`config.mk`:
```
export PLATFORM = asap7
export DESIGN_NAME = sdram_bus_arbiter
export DESIGN_NICKNAME = d
export VERILOG_FILES = /design/src/rtl/sdarb_pkg.sv /design/src/rtl/sdarb_prio_pick.sv /design/src/rtl/sdram_bus_arbiter.sv
export SDC_FILE = /design/constraint.sdc
export NUM_CORES = 1
export LEC_CHECK = 0
export BUFFER_PORTS_ARGS = -buffer_cell BUFx2_ASAP7_75t_R
export CAP_MARGIN = 20
export CORE_ASPECT_RATIO = 1.4
export CORE_MARGIN = 3
export CORE_UTILIZATION = 24
export CORNER = TC
export DETAILED_ROUTE_END_ITERATION = 7
export PLACE_DENSITY = 0.77
export SYNTH_ARGS = -nofsm -noshare
export SYNTH_HDL_FRONTEND = slang
export SYNTH_SLANG_ARGS = --single-unit
```
`constraint.sdc`:
```
# times in ps, capacitances in fF
create_clock -name clk -period 180 [get_ports clk]
set_input_delay 9 -clock clk [delete_from_list [all_inputs] [get_ports clk]]
set_output_delay 9 -clock clk [all_outputs]
set_load 2 [all_outputs]
```
`src/rtl/sdarb_pkg.sv`:
```
// Shared definitions for the SDRAM bus arbiter.
//   state_t     : arbiter FSM encoding (ST_IDLE / ST_OWN)
//   onehot2idx  : one-hot grant vector to binary master index
//   prio_pick   : rotating priority pick, returns a one-hot vector
// Vectors are sized for the largest supported master count (8); callers
// zero-extend narrower vectors.
package sdarb_pkg;

    localparam int MAX_MASTERS = 8;
    localparam int PTR_W       = 3;

    typedef enum logic {
        ST_IDLE = 1'b0,
        ST_OWN  = 1'b1
    } state_t;

    function automatic logic [PTR_W-1:0] onehot2idx(input logic [MAX_MASTERS-1:0] oh);
        logic [PTR_W-1:0] idx;
        idx = '0;
        for (int k = 0; k < MAX_MASTERS; k++) begin
            if (oh[k]) idx = idx | PTR_W'(k);
        end
        return idx;
    endfunction

    // First asserted request at or after ptr, wrapping at n-1 back to 0.
    function automatic logic [MAX_MASTERS-1:0] prio_pick(input logic [MAX_MASTERS-1:0] req,
                                                         input logic [PTR_W-1:0]       ptr,
                                                         input int                     n);
        logic [MAX_MASTERS-1:0] res;
        logic                   found;
        int                     idx;
        res   = '0;
        found = 1'b0;
        for (int k = 0; k < MAX_MASTERS; k++) begin
            if (k < n) begin
                idx = (int'(ptr) + k) % n;
                if (!found && req[idx[PTR_W-1:0]]) begin
                    res[idx[PTR_W-1:0]] = 1'b1;
                    found               = 1'b1;
                end
            end
        end
        return res;
    endfunction

endpackage

```
`src/rtl/sdarb_prio_pick.sv`:
```
// Combinational rotating priority encoder, N masters wide.
// Ports:
//   req  in  N      request vector
//   ptr  in  PTR_W  index that has highest priority this cycle
//   pick out N      one-hot winner, all-zero when req is all-zero
module sdarb_prio_pick
    import sdarb_pkg::*;
#(
    parameter int N = 3
) (
    input  logic [N-1:0]     req,
    input  logic [PTR_W-1:0] ptr,
    output logic [N-1:0]     pick
);

    logic [MAX_MASTERS-1:0] req_ext;
    logic [MAX_MASTERS-1:0] pick_ext;
    // Bits above N are always zero; folded here only so nothing dangles.
    logic                   unused_pick_bits;

    always_comb begin
        req_ext          = '0;
        req_ext[N-1:0]   = req;
        pick_ext         = prio_pick(req_ext, ptr, N);
        pick             = pick_ext[N-1:0];
        unused_pick_bits = ^pick_ext;
    end

endmodule

```
`src/rtl/sdram_bus_arbiter.sv`:
```
// N-master arbiter in front of the sdramburst controller (SDRAM clock domain).
// Grants one master for a whole burst, muxes its request fields onto the
// controller port and routes the data_bursting strobe back to it.
// Optional build macro: SDARB_STARVE_GUARD_EN (per-master wait counters that
// force the owner off the bus once a waiting master reaches STARVE_LIMIT).
// Ports:
//   clk, reset                      clock, asynchronous active-low reset
//   m_rw_req/m_rw                   per-master request level / write flag
//   m_address/m_write_data/m_burst_len  packed per-master fields
//   m_bursting                      sd_bursting gated by grant
//   m_read_data                     sd_read_data broadcast
//   grant                           one-hot owner, zero when idle
//   sd_rw_req/sd_rw/sd_address/sd_write_data/sd_burst_len  to sdramburst
//   sd_bursting/sd_read_data        from sdramburst
//
// state   | meaning
// --------+-----------------------------------------------------------
// ST_IDLE | no owner; any request is arbitrated on the next edge
// ST_OWN  | grant held; released when bursting=0 and owner stops asking
module sdram_bus_arbiter
    import sdarb_pkg::*;
#(
    parameter int                     NUM_MASTERS  = 3,
    parameter int                     ADDR_W       = 32,
    parameter int                     DATA_W       = 16,
    parameter int                     BLEN_W       = 1,
    parameter int                     RR_MODE      = 0,
    parameter logic [NUM_MASTERS-1:0] RD_ONLY_MASK = 'b001,
    parameter int                     STARVE_LIMIT = 64
) (
    input  logic                          clk,
    input  logic                          reset,
    input  logic [NUM_MASTERS-1:0]        m_rw_req,
    input  logic [NUM_MASTERS-1:0]        m_rw,
    input  logic [NUM_MASTERS*ADDR_W-1:0] m_address,
    input  logic [NUM_MASTERS*DATA_W-1:0] m_write_data,
    input  logic [NUM_MASTERS*BLEN_W-1:0] m_burst_len,
    output logic [NUM_MASTERS-1:0]        m_bursting,
    output logic [DATA_W-1:0]             m_read_data,
    output logic [NUM_MASTERS-1:0]        grant,
    output logic                          sd_rw_req,
    output logic                          sd_rw,
    output logic [ADDR_W-1:0]             sd_address,
    output logic [DATA_W-1:0]             sd_write_data,
    output logic [BLEN_W-1:0]             sd_burst_len,
    input  logic                          sd_bursting,
    input  logic [DATA_W-1:0]             sd_read_data
);

    state_t                   state_q, state_d;
    logic [NUM_MASTERS-1:0]   grant_q, grant_d;
    logic                     req_q, req_d;
    logic [PTR_W-1:0]         rr_ptr_q, rr_ptr_d;

    logic [PTR_W-1:0]         pick_ptr;
    logic [NUM_MASTERS-1:0]   policy_pick;
    logic [NUM_MASTERS-1:0]   winner;
    logic [MAX_MASTERS-1:0]   winner_ext;
    logic [PTR_W-1:0]         win_idx;
    logic                     owner_req;
    logic                     force_release;

    // Fixed priority is round-robin with the pointer pinned to master 0.
    assign pick_ptr = (RR_MODE != 0) ? rr_ptr_q : '0;

    sdarb_prio_pick #(.N(NUM_MASTERS)) u_policy_pick (
        .req  (m_rw_req),
        .ptr  (pick_ptr),
        .pick (policy_pick)
    );

`ifdef SDARB_STARVE_GUARD_EN
    localparam int CNT_W = $clog2(STARVE_LIMIT + 1);

    logic [CNT_W-1:0]       wait_cnt [NUM_MASTERS];
    logic [NUM_MASTERS-1:0] starved;
    logic [NUM_MASTERS-1:0] starve_pick;

    // A saturated counter only matters while its master is still asking.
    always_comb begin
        starved = '0;
        for (int i = 0; i < NUM_MASTERS; i++) begin
            starved[i] = m_rw_req[i] && (wait_cnt[i] >= CNT_W'(STARVE_LIMIT));
        end
    end

    sdarb_prio_pick #(.N(NUM_MASTERS)) u_starve_pick (
        .req  (starved),
        .ptr  (PTR_W'(0)),
        .pick (starve_pick)
    );

    assign force_release = |starved;
    assign winner        = force_release ? starve_pick : policy_pick;

    always_ff @(posedge clk or negedge reset) begin
        if (!reset) begin
            for (int i = 0; i < NUM_MASTERS; i++) wait_cnt[i] <= '0;
        end else begin
            for (int i = 0; i < NUM_MASTERS; i++) begin
                if (grant_d[i] && !grant_q[i]) begin
                    wait_cnt[i] <= '0;
                end else if (m_rw_req[i] && !grant_q[i] &&
                             wait_cnt[i] != CNT_W'(STARVE_LIMIT)) begin
                    wait_cnt[i] <= wait_cnt[i] + CNT_W'(1);
                end
            end
        end
    end
`else
    // Guard disabled: the limit has no effect in this build.
    localparam int unused_starve_limit = STARVE_LIMIT;

    assign force_release = 1'b0;
    assign winner        = policy_pick;
`endif

    always_comb begin
        winner_ext                  = '0;
        winner_ext[NUM_MASTERS-1:0] = winner;
        win_idx                     = onehot2idx(winner_ext);
    end

    assign owner_req = |(m_rw_req & grant_q);

    always_comb begin
        state_d  = state_q;
        grant_d  = grant_q;
        req_d    = req_q;
        rr_ptr_d = rr_ptr_q;
        case (state_q)
            ST_IDLE: begin
                if (|m_rw_req) begin
                    grant_d  = winner;
                    req_d    = 1'b1;
                    state_d  = ST_OWN;
                    rr_ptr_d = (win_idx == PTR_W'(NUM_MASTERS - 1)) ? '0 : win_idx + PTR_W'(1);
                end
            end
            ST_OWN: begin
                req_d = owner_req;
                if (!sd_bursting && (!owner_req || force_release)) begin
                    grant_d = '0;
                    req_d   = 1'b0;
                    state_d = ST_IDLE;
                end
            end
            default: begin
                grant_d = '0;
                req_d   = 1'b0;
                state_d = ST_IDLE;
            end
        endcase
    end

    always_ff @(posedge clk or negedge reset) begin
        if (!reset) begin
            state_q  <= ST_IDLE;
            grant_q  <= '0;
            req_q    <= 1'b0;
            rr_ptr_q <= '0;
        end else begin
            state_q  <= state_d;
            grant_q  <= grant_d;
            req_q    <= req_d;
            rr_ptr_q <= rr_ptr_d;
        end
    end

    // AND-OR mux off the registered one-hot grant; zero when idle.
    always_comb begin
        sd_address    = '0;
        sd_write_data = '0;
        sd_burst_len  = '0;
        for (int i = 0; i < NUM_MASTERS; i++) begin
            if (grant_q[i]) begin
                sd_address    = sd_address    | m_address[i*ADDR_W +: ADDR_W];
                sd_write_data = sd_write_data | m_write_data[i*DATA_W +: DATA_W];
                sd_burst_len  = sd_burst_len  | m_burst_len[i*BLEN_W +: BLEN_W];
            end
        end
    end

    assign sd_rw       = |(grant_q & m_rw & ~RD_ONLY_MASK);
    assign m_bursting  = grant_q & {NUM_MASTERS{sd_bursting}};
    assign m_read_data = sd_read_data;
    assign grant       = grant_q;
    assign sd_rw_req   = req_q;

endmodule

```
==> impl_results.md, run 1 <==
* Ports at 245
* Busiest grt layer: M2
* Worst Hold Class: input pin to flop
* Overflow after GRT at 0
* Commonest cells after routing, fill and taps aside: BUFx2 (162), BUFx6f (63), AO222x2 (49)
* Clock transition at path regs at 12 ps
* Kind of end point of the critical path: output pin
* Ant. Diodes at 0
* Seq/Total Area, Yosys at 12.67%
* PD cells at 27,380 nW/µm²
* Rel. slew slack at 89.91%
* Least-Margin Pin Slew at 32.28 ps
* Fraction of power spent switching nets at 36.31%
* Drt wl/cell at 3.364 µm
* Syn avg cell area at 0.1348 µm²
* Final Wtd Congestion at 0.5675
* Port bufs at 211
* Multi-input gate area at 10.57 µm²
* Via/cell ratio at 6.719
* Syn Inst Count at 111
* Die span in y at 15.34 µm
* Commonest non-fill, non-tap cell in the layout: BUFx2
* Net Switching at 0.3686 mW
* Setup_tns at -2011 ps
* Fmax at 4.519 GHz
* Initial DRC count at 140
* Clock network fraction of total power at 3.5%
* Syn Std Cell Area at 14.96 µm²
* Final Hold Fails at 0
* Layout Utilization at 62.65%
* Final worst slack at -41.30 ps
* First-pass GRT wire length at 1713 µm
* GR M4 Demand/Resource at 8.961%
* Post-route minimum period at 221.3 ps
* Syn. warnings at 1
* Share of layout cells above drive strength 1 at 92.79%
* Final setup vio count at 60
* Startpoint types: flop
* GRT Util Overall at 7.433%
* Critical path peak fanout at 14
* M3 WL at 383 µm
* Final Skew at 1.669 ps
* Antenna-violating nets left at 0
* Status: complete, but fails checks
* RSZ-0062 raised after global routing: yes
* Flops & latches, synth at 5
* Number of global-route vias before repair at 2,522
* Period Utilization, post-route at 122.9%
* Final cell count without fillers at 385
* Post-layout nets at 492
* Layout area overhead at 147.9%
* Row cnt at 33
* Clock buffer depth at 2
* Cell variety after synth at 18
* M2 Track Usage GR at 10.69%
* Comb power frac at 91.5%
* First-pass DRT Iterations at 4
* CTS tree: built
* Total routed wirelength at 1295 µm
* Reg area at 1.895 µm²
* DR vias at 2,587
* Area of the die at 194.4 µm²
* Max H-tree Level at 1
* Root Buffer: BUFx2
* DP Cell Count at 371
* Core box area at 59.18 µm²
* Static Leak at 40.06 nW
* Clock sink count at 5
* Fillers at 295
* Register share of total power at 5.0%
* Detailed-routed wire length on M4 at 306 µm
* Failing checks: setup timing
* M2 WL at 318 µm
* VDD IR max at 4.490 mV
* Horiz. Die Dim at 12.67 µm
* Clock Latency Late Sink at 36 ps
* TritonCTS buffer count at 3
* WP data required at 171 ps
* Overall power at 1.015 mW
* Crit path DAT at 212 ps
* Max Slew Vio Count at 0
* # DRC at 0
* M3 Track Usage GR at 9.808%
* Largest net degree at the start of global routing at 28
* DP Wirelength at 1117 µm
* P_int at 0.6464 mW
* Max-cap check violation count at 0
* WS Path Type: flop to output pin
* Initial Util at 25.28%
[sequential cells by signal (all words and copies together), names as in the netlist]
| name | count |
|---|---|
| grant | 3 |
| sd_rw_req | 1 |
| state_q | 1 |
[power by group through the flow]
stage	clock network (mW)	registers, mW	logic (mW)
2_1_floorplan	0	0.0518	0.395
3_3_place_gp	0	0.0498	0.664
3_5_place_dp	0	0.0498	0.668
4_1_cts	0.0361	0.0502	0.920
5_1_grt	0.0375	0.0515	0.967
6_report	0.0357	0.0510	0.928
[final timing paths]
path | from | to | slack [ps] | cells after the start
worst min-delay path | m_rw_req[0] | grant[0] | 2 | 2
worst max register to register | grant[1] | grant[1] | -17 | 5
worst min register to register | sd_rw_req | sd_rw_req | 72 | 2
max in group asynchronous | reset | grant[0] | 151 | 4
min in group asynchronous | reset | sd_rw_req | 13 | 4
worst max-delay path | grant[0] | sd_address[13] | -41 | 4
[cell type report]
type / count / area share (%)
timing repair buffer: 231 / 58.83
multi-input combinational: 67 / 28.51
tap: 66 / 5.191
sequential: 5 / 5.112
inverter: 7 / 0.9831
clock buffer: 4 / 0.7865
tie: 5 / 0.5899
[cells in the mapped netlist]
cell	count	area, µm²
AO222x2	49	8.573
BUFx2	31	2.260
INVx1	6	0.2624
DFFASRHQNx1	5	1.895
AND2x2	3	0.2624
AO21x1	3	0.2624
AO22x1	2	0.2624
OA21x2	2	0.2041
AND4x1	1	0.1021
AO22x2	1	0.1458
AO32x1	1	0.1166
INVx2	1	0.05832
NAND2x1	1	0.08748
OA22x2	1	0.1458
OR2x2	1	0.08748
OR3x1	1	0.08748
OR4x1	1	0.1021
TIEHIx1	1	0.04374
[worst max-delay path, stage by stage, from the launching register on]
cell and delay, ps:
DFFASRHQNx1 62, INVx3 20, BUFx6f 27, AO222x2 46, BUFx6f 19
[logic make-up (layout without fill, tap and decap cells)]
| family | after synthesis | in the layout | share of synthesized area [%] |
|---|---|---|---|
| AO/OA/AOI/OAI | 59 | 59 | 64.91 |
| flip-flops | 5 | 5 | 12.67 |
| AND/OR/NAND/NOR | 8 | 8 | 4.873 |
| buffers and inverters | 38 | 242 | 17.25 |
| other | 1 | 5 | 0.2924 |
[metrics by stage]
| stage | cell area (µm²) | setup slack, ps | hold WS, ps |
|---|---|---|---|
| 5_1_grt | 37.08 | -47.35 | 1.415 |
| 3_3_place_gp | 31.35 | -3.662 | 5.116 |
| 6_report | 37.08 | -41.30 | 1.760 |
| 2_1_floorplan | 15.13 | -9.638 | -12.16 |
| 4_1_cts | 36.67 | -39.79 | 1.440 |
| 3_5_place_dp | 31.35 | -6.087 | 5.432 |
[repair_timing]
| item | 4_1_cts | 5_1_grt |
|---|---|---|
| gates resized for setup | 122 | 11 |
| cloned | 2 | 1 |
| setup endpoints to repair | 57 | 61 |
| hold buffers | 3 | 0 |
| setup buffers | 3 | 2 |
| hold endpoints to repair | 5 | 0 |
| pin swaps | 6 | 3 |
[metal layers]
layer  up-vias  share of wire, %
M1         921                 -
M2        1219                25
M3         297                30
M4         142                24
M5           8                22
M6           0             0.077
M7           -                 0
Power figures use the tool's default switching activity.
==> run 2, diff against run 1 <==
--- a/config.mk
+++ b/config.mk
@@ -13,6 +13,7 @@
 export CORNER = TC
 export DETAILED_ROUTE_END_ITERATION = 7
 export PLACE_DENSITY = 0.77
+export REMOVE_ABC_BUFFERS = 1
 export SYNTH_ARGS = -nofsm -noshare
 export SYNTH_HDL_FRONTEND = slang
 export SYNTH_SLANG_ARGS = --single-unit
==> impl_results.md, run 2 (same netlist as run 1, synthesis figures left out) <==
* PD cells at 27,540 nW/µm² (+0.58%)
* Post-layout nets at 492 (unchanged)
* TritonCTS buffer count at 3 (unchanged)
* Critical path peak fanout at 22 (+8)
* Share of layout cells above drive strength 1 at 93.10% (+0.31 points)
* Clock sink count at 5 (unchanged)
* Area of the die at 194.4 µm² (unchanged)
* DP Wirelength at 1185 µm (+6.1%)
* Commonest cells after routing, fill and taps aside: BUFx2 (163), BUFx6f (67), AO222x2 (49)
* Max-cap check violation count at 0 (unchanged)
* Failing checks: setup timing
* VDD IR max at 5.452 mV (+21%)
* Via/cell ratio at 6.888 (+2.5%)
* Multi-input gate area at 10.64 µm² (+0.69%)
* Final Skew at 1.475 ps (-0.1940 ps)
* Crit path DAT at 214 ps (+2 ps)
* Hold Slack at 5.112 ps (+3.351 ps)
* Ports at 245 (unchanged)
* Kind of end point of the critical path: output pin
* Final Hold Fails at 0 (unchanged)
* First-pass DRT Iterations at 4 (unchanged)
* CTS tree: built
* Detailed-routed wire length on M4 at 276 µm (-9.8%)
* Horiz. Die Dim at 12.67 µm (unchanged)
* Initial DRC count at 106 (-24%)
* Final worst slack at -43.33 ps (-2.028 ps)
* Antenna-violating nets left at 0 (unchanged)
* Largest net degree at the start of global routing at 23 (-18%)
* Overflow after GRT at 0 (unchanged)
* GRT Util Overall at 7.954% (+0.52 points)
* Overall power at 1.028 mW (+1.3%)
* Fmax at 4.478 GHz (-0.91%)
* Status: complete, but fails checks
* Largest register FFs at 3 (unchanged)
* Final Wtd Congestion at 0.5638 (-0.65%)
* Reg2Reg Setup Slack at -3 ps (+14 ps)
* WP data required at 171 ps (about the same)
* Port bufs at 211 (unchanged)
* Fillers at 305 (+3.4%)
* First-pass GRT wire length at 1806 µm (+5.4%)
* Core box area at 59.18 µm² (unchanged)
* Clock transition at path regs at 12 ps (about the same)
* Period Utilization, post-route at 124.1% (+1.1 points)
* Ant. Diodes at 0 (unchanged)
* Row cnt at 33 (unchanged)
* Reg area at 1.895 µm² (unchanged)
* Final setup vio count at 56 (-6.7%)
* Pre-CTS worst setup slack at -3.514 ps (+2.574 ps)
* Max H-tree Level at 1 (unchanged)
* Least-Margin Pin Slew at 33.33 ps (+1.044 ps)
* Max Slew Vio Count at 0 (unchanged)
* Post-route minimum period at 223.3 ps (+2.028 ps)
* WS Path Type: flop to output pin
* M3 WL at 486 µm (+27%)
* M2 WL at 271 µm (-15%)
* Drt wl/cell at 3.670 µm (+9.1%)
* Layout Utilization at 63.07% (+0.42 points)
* Clock Latency Late Sink at 36 ps (about the same)
* Layout area overhead at 149.5%
* DR vias at 2,652 (+2.5%)
* Clock buffer depth at 2 (unchanged)
* # DRC at 0 (unchanged)
* Rel. slew slack at 89.59% (-0.33 points)
* Startpoint types: flop
* Commonest non-fill, non-tap cell in the layout: BUFx2
* Root Buffer: BUFx2
* Initial Util at 25.28% (unchanged)
* Total routed wirelength at 1413 µm (+9.1%)
* RSZ-0062 raised after global routing: yes
* Worst Hold Class: input pin to flop
* Static Leak at 40.68 nW (+1.5%)
* Die span in y at 15.34 µm (unchanged)
* Number of global-route vias before repair at 2,716 (+7.7%)
run 2: metal layers:
metal,part of all wire (%),global-route usage [%]
M2,19,8.387
M7,0,0
M3,34,12.24
M6,3.0,2.485
M5,24,10.36
M4,20,8.558
run 2: what timing repair did:
| item | CTS | global route |
|---|---|---|
| endpoints found under the hold margin | 5 | 1 |
| endpoints found under the setup margin | 56 | 59 |
| resized for setup | 126 | 13 |
| hold buffers | 3 | 1 |
| pin swaps | 1 | 2 |
| cloned | 3 | 2 |
| setup buffers | 0 | 1 |
run 2: power by group:
part	total [mW]	switching [mW]	internal (mW)
Sequential	0.0510	0.00592	0.0451
Clock	0.0360	0.0138	0.0222
Combinational	0.941	0.355	0.585
Total	1.03	0.375	0.653
run 2: final cells by class:
type	instances	share of cell area [%]
Clock buffer	4	0.7813
Inverter	7	1.016
Multi-Input combinational cell	67	28.52
Sequential cell	5	5.078
Tap cell	66	5.156
Tie cell	5	0.5859
Timing Repair Buffer	231	58.87
run 2: final timing paths:
check	from	endpoint	depth (start not counted)
max	grant[1]	sd_address[29]	4
max in group asynchronous	reset	grant[0]	4
min	m_rw_req[1]	grant[1]	2
min reg2reg	sd_rw_req	sd_rw_req	2
min in group asynchronous	reset	state_q	4
max reg2reg	grant[2]	grant[1]	4
run 2: critical path, stage by stage (launching register included):
cell and delay [ps]:
DFFASRHQNx1 62, INVx3 20, BUFx12f 25, AO222x2 46, BUFx6f 19
run 2: per-stage QoR:
step	cells	cell area (µm²)	TNS [ps]
after floorplan	84	12.87	-4310
after global routing	385	37.32	-2444
after global placement	371	31.41	-36.53
after detailed placement	371	31.41	-96.59
final	385	37.32	-2020
after CTS	381	36.60	-1965
==> run 3, diff against run 2 <==
--- a/config.mk
+++ b/config.mk
@@ -9,10 +9,11 @@
 export CAP_MARGIN = 20
 export CORE_ASPECT_RATIO = 1.4
 export CORE_MARGIN = 3
-export CORE_UTILIZATION = 24
+export CORE_UTILIZATION = 29
 export CORNER = TC
 export DETAILED_ROUTE_END_ITERATION = 7
-export PLACE_DENSITY = 0.77
+export GPL_ROUTABILITY_DRIVEN = 0
+export PLACE_DENSITY = 0.87
 export REMOVE_ABC_BUFFERS = 1
 export SYNTH_ARGS = -nofsm -noshare
 export SYNTH_HDL_FRONTEND = slang
==> constraint.sdc (replaced) <==
# times in ps, capacitances in fF
create_clock -name clk -period 260 [get_ports clk]
set_input_delay 13 -clock clk [delete_from_list [all_inputs] [get_ports clk]]
set_output_delay 13 -clock clk [all_outputs]
set_load 2 [all_outputs]
==> impl_results.md, run 3 (same netlist as run 1, synthesis figures left out) <==
* Status: finished, final reports clean
* Overflow after GRT at 0 (unchanged)
* First-pass DRT Iterations at 4 (unchanged)
* Clock sink count at 5 (unchanged)
* Commonest non-fill, non-tap cell in the layout: BUFx2
* Setup_tns at 0 ps (+2020 ps)
* DR vias at 2,508 (-5.4%)
* Largest net degree at the start of global routing at 56 (+140%)
* DP Wirelength at 1235 µm (+4.2%)
* Max-cap check violation count at 0 (unchanged)
* Final Hold Fails at 0 (unchanged)
* RSZ-0062 raised after global routing: no
* Post-CTS setup buffer count at 0 (unchanged)
* Clock transition at path regs at 12 ps (about the same)
* Final cell count without fillers at 366 (-4.9%)
* Port bufs at 211 (unchanged)
* Hold Slack at 1.055 ps (-4.057 ps)
* Ports at 245 (unchanged)
* Crit path max-delay family: buffers and inverters
* PostCTS Resize Cnt at 0 (-100%)
* Largest register FFs at 3 (unchanged)
* CP max stage cell: AO222x2
* WS Path Type: flop to output pin
* Final worst slack at 6.786 ps (+50.12 ps)
* Period Utilization, post-route at 97.39%
* Fin area at 30.94 µm² (-17%)
* Rel. slew slack at 72.95% (-17 points)
* Initial DRC count at 165 (+56%)
* Crit path cell chain: INVx1 > BUFx3 > AO222x2 > BUFx2
* VDD IR max at 3.429 mV (-37%)
* Number of global-route vias before repair at 2,534 (-6.7%)
* Row cnt at 30 (-9.1%)
* First-pass GRT wire length at 1782 µm (-1.3%)
* Startpoint types: flop
* Final Skew at 1.508 ps (+0.03323 ps)
* Total routed wirelength at 1355 µm (-4.1%)
* CTS tree: built
* Kind of end point of the critical path: output pin
* WP data required at 247 ps (+76 ps)
* Post-route minimum period at 253.2 ps
* Static Leak at 26.46 nW (-35%)
* FF-to-FF Start: grant[1]
* Layout Utilization at 63.72% (+0.65 points)
* DP Cell Count at 360 (-3.0%)
* Core box area at 48.55 µm² (-18%)
* Layout area overhead at 106.8%
* Commonest cells after routing, fill and taps aside: BUFx2 (217), AO222x2 (49), INVx1 (6)
* Buf/Inv on CP at 3 (unchanged)
* Initial Util at 30.81% (+5.5 points)
* Die span in y at 14.50 µm (-5.5%)
* Final setup vio count at 0 (-100%)
* Reg2Reg Depth at 5 (+1)
* GRT Util Overall at 8.733% (+0.78 points)
* Overall power at 0.5028 mW (-51%)
* PD cells at 16,250 nW/µm² (-41%)
* Crit path DAT at 240 ps (+26 ps)
* Critical path peak fanout at 32 (+45%)
* Least-Margin Pin Slew at 86.57 ps (+53.24 ps)
* Root Buffer: BUFx2
* Horiz. Die Dim at 12.07 µm (-4.8%)
* Area of the die at 175.0 µm² (-10%)
* Fmax at 3.949 GHz
* Clock Latency Late Sink at 35 ps (about the same)
* Post-layout nets at 479 (-2.6%)
* RR Endpoint: grant[1]
* Worst Hold Class: input pin to asynchronous set/reset pin
* Largest stage delay on the critical path at 55 ps (-6 ps)
* Via/cell ratio at 6.852 (-0.52%)
* Antenna-violating nets left at 0 (unchanged)
* TritonCTS buffer count at 3 (unchanged)
* Share of layout cells above drive strength 1 at 91.50% (-1.6 points)
* Drt wl/cell at 3.702 µm (+0.87%)
* # DRC at 0 (unchanged)
* Reg2Reg Setup Slack at 40 ps (+43 ps)
* Ant. Diodes at 0 (unchanged)
* Pre-CTS worst setup slack at 48.28 ps (+51.80 ps)
* Max Slew Vio Count at 0 (unchanged)
* DP Area at 30.50 µm² (-2.9%)
* Max H-tree Level at 1 (unchanged)
* Clock buffer depth at 2 (unchanged)
## run 3: changes by cell type in the layout (fill, tap and decap cells not counted), sizes merged
cell,previous run,this run
BUF,235,222
## run 3: worst max-delay path by stage
stage | startpoint | to | slack, ps | cells after the start
after floorplan | grant[2] | grant[1] | -49 | 4
after global placement | grant[1] | grant[1] | 51 | 5
after detailed placement | grant[1] | grant[1] | 48 | 5
after CTS | grant[2] | sd_write_data[14] | 10 | 4
after global routing | grant[2] | sd_address[16] | 0.005 | 4
final | grant[2] | sd_write_data[1] | 7 | 4
## run 3: layout make-up
type | instances | area, µm²
fillers | 286 | 17.61
inverters | 7 | 0.3208
repair buffers | 218 | 16.02
flip-flops and latches | 5 | 1.895
clock buffers | 4 | 0.2916
well taps | 60 | 1.750
multi-input cells | 67 | 10.44
tie cells | 5 | 0.2187
## run 3: routing by layer
metal	GRT usage (%)	vias up	wire [µm]
M4	13.41	119	386
M2	10.97	1195	314
M6	3.051	0	48
M7	0	-	0
M5	8.561	22	218
M3	10.74	277	387
M1	-	895	-
## run 3: repair_timing
action | 4_1_cts | 5_1_grt
setup endpoints to repair | 0 | 0
hold buffers | 2 | 0
hold endpoints to repair | 5 | 0
## run 3: where the power goes
| group | leakage [nW] | switching [mW] | total [mW] | internal [mW] |
|---|---|---|---|---|
| logic | 25.4 | 0.205 | 0.442 | 0.237 |
| clock network | 0.273 | 0.00884 | 0.0242 | 0.0154 |
| registers | 0.834 | 0.00492 | 0.0361 | 0.0312 |
| total | 26.5 | 0.219 | 0.503 | 0.284 |
## run 3: tightest hold or removal path, stage by stage
cell and delay [ps]:
BUFx2 13, BUFx2 16, BUFx2 23
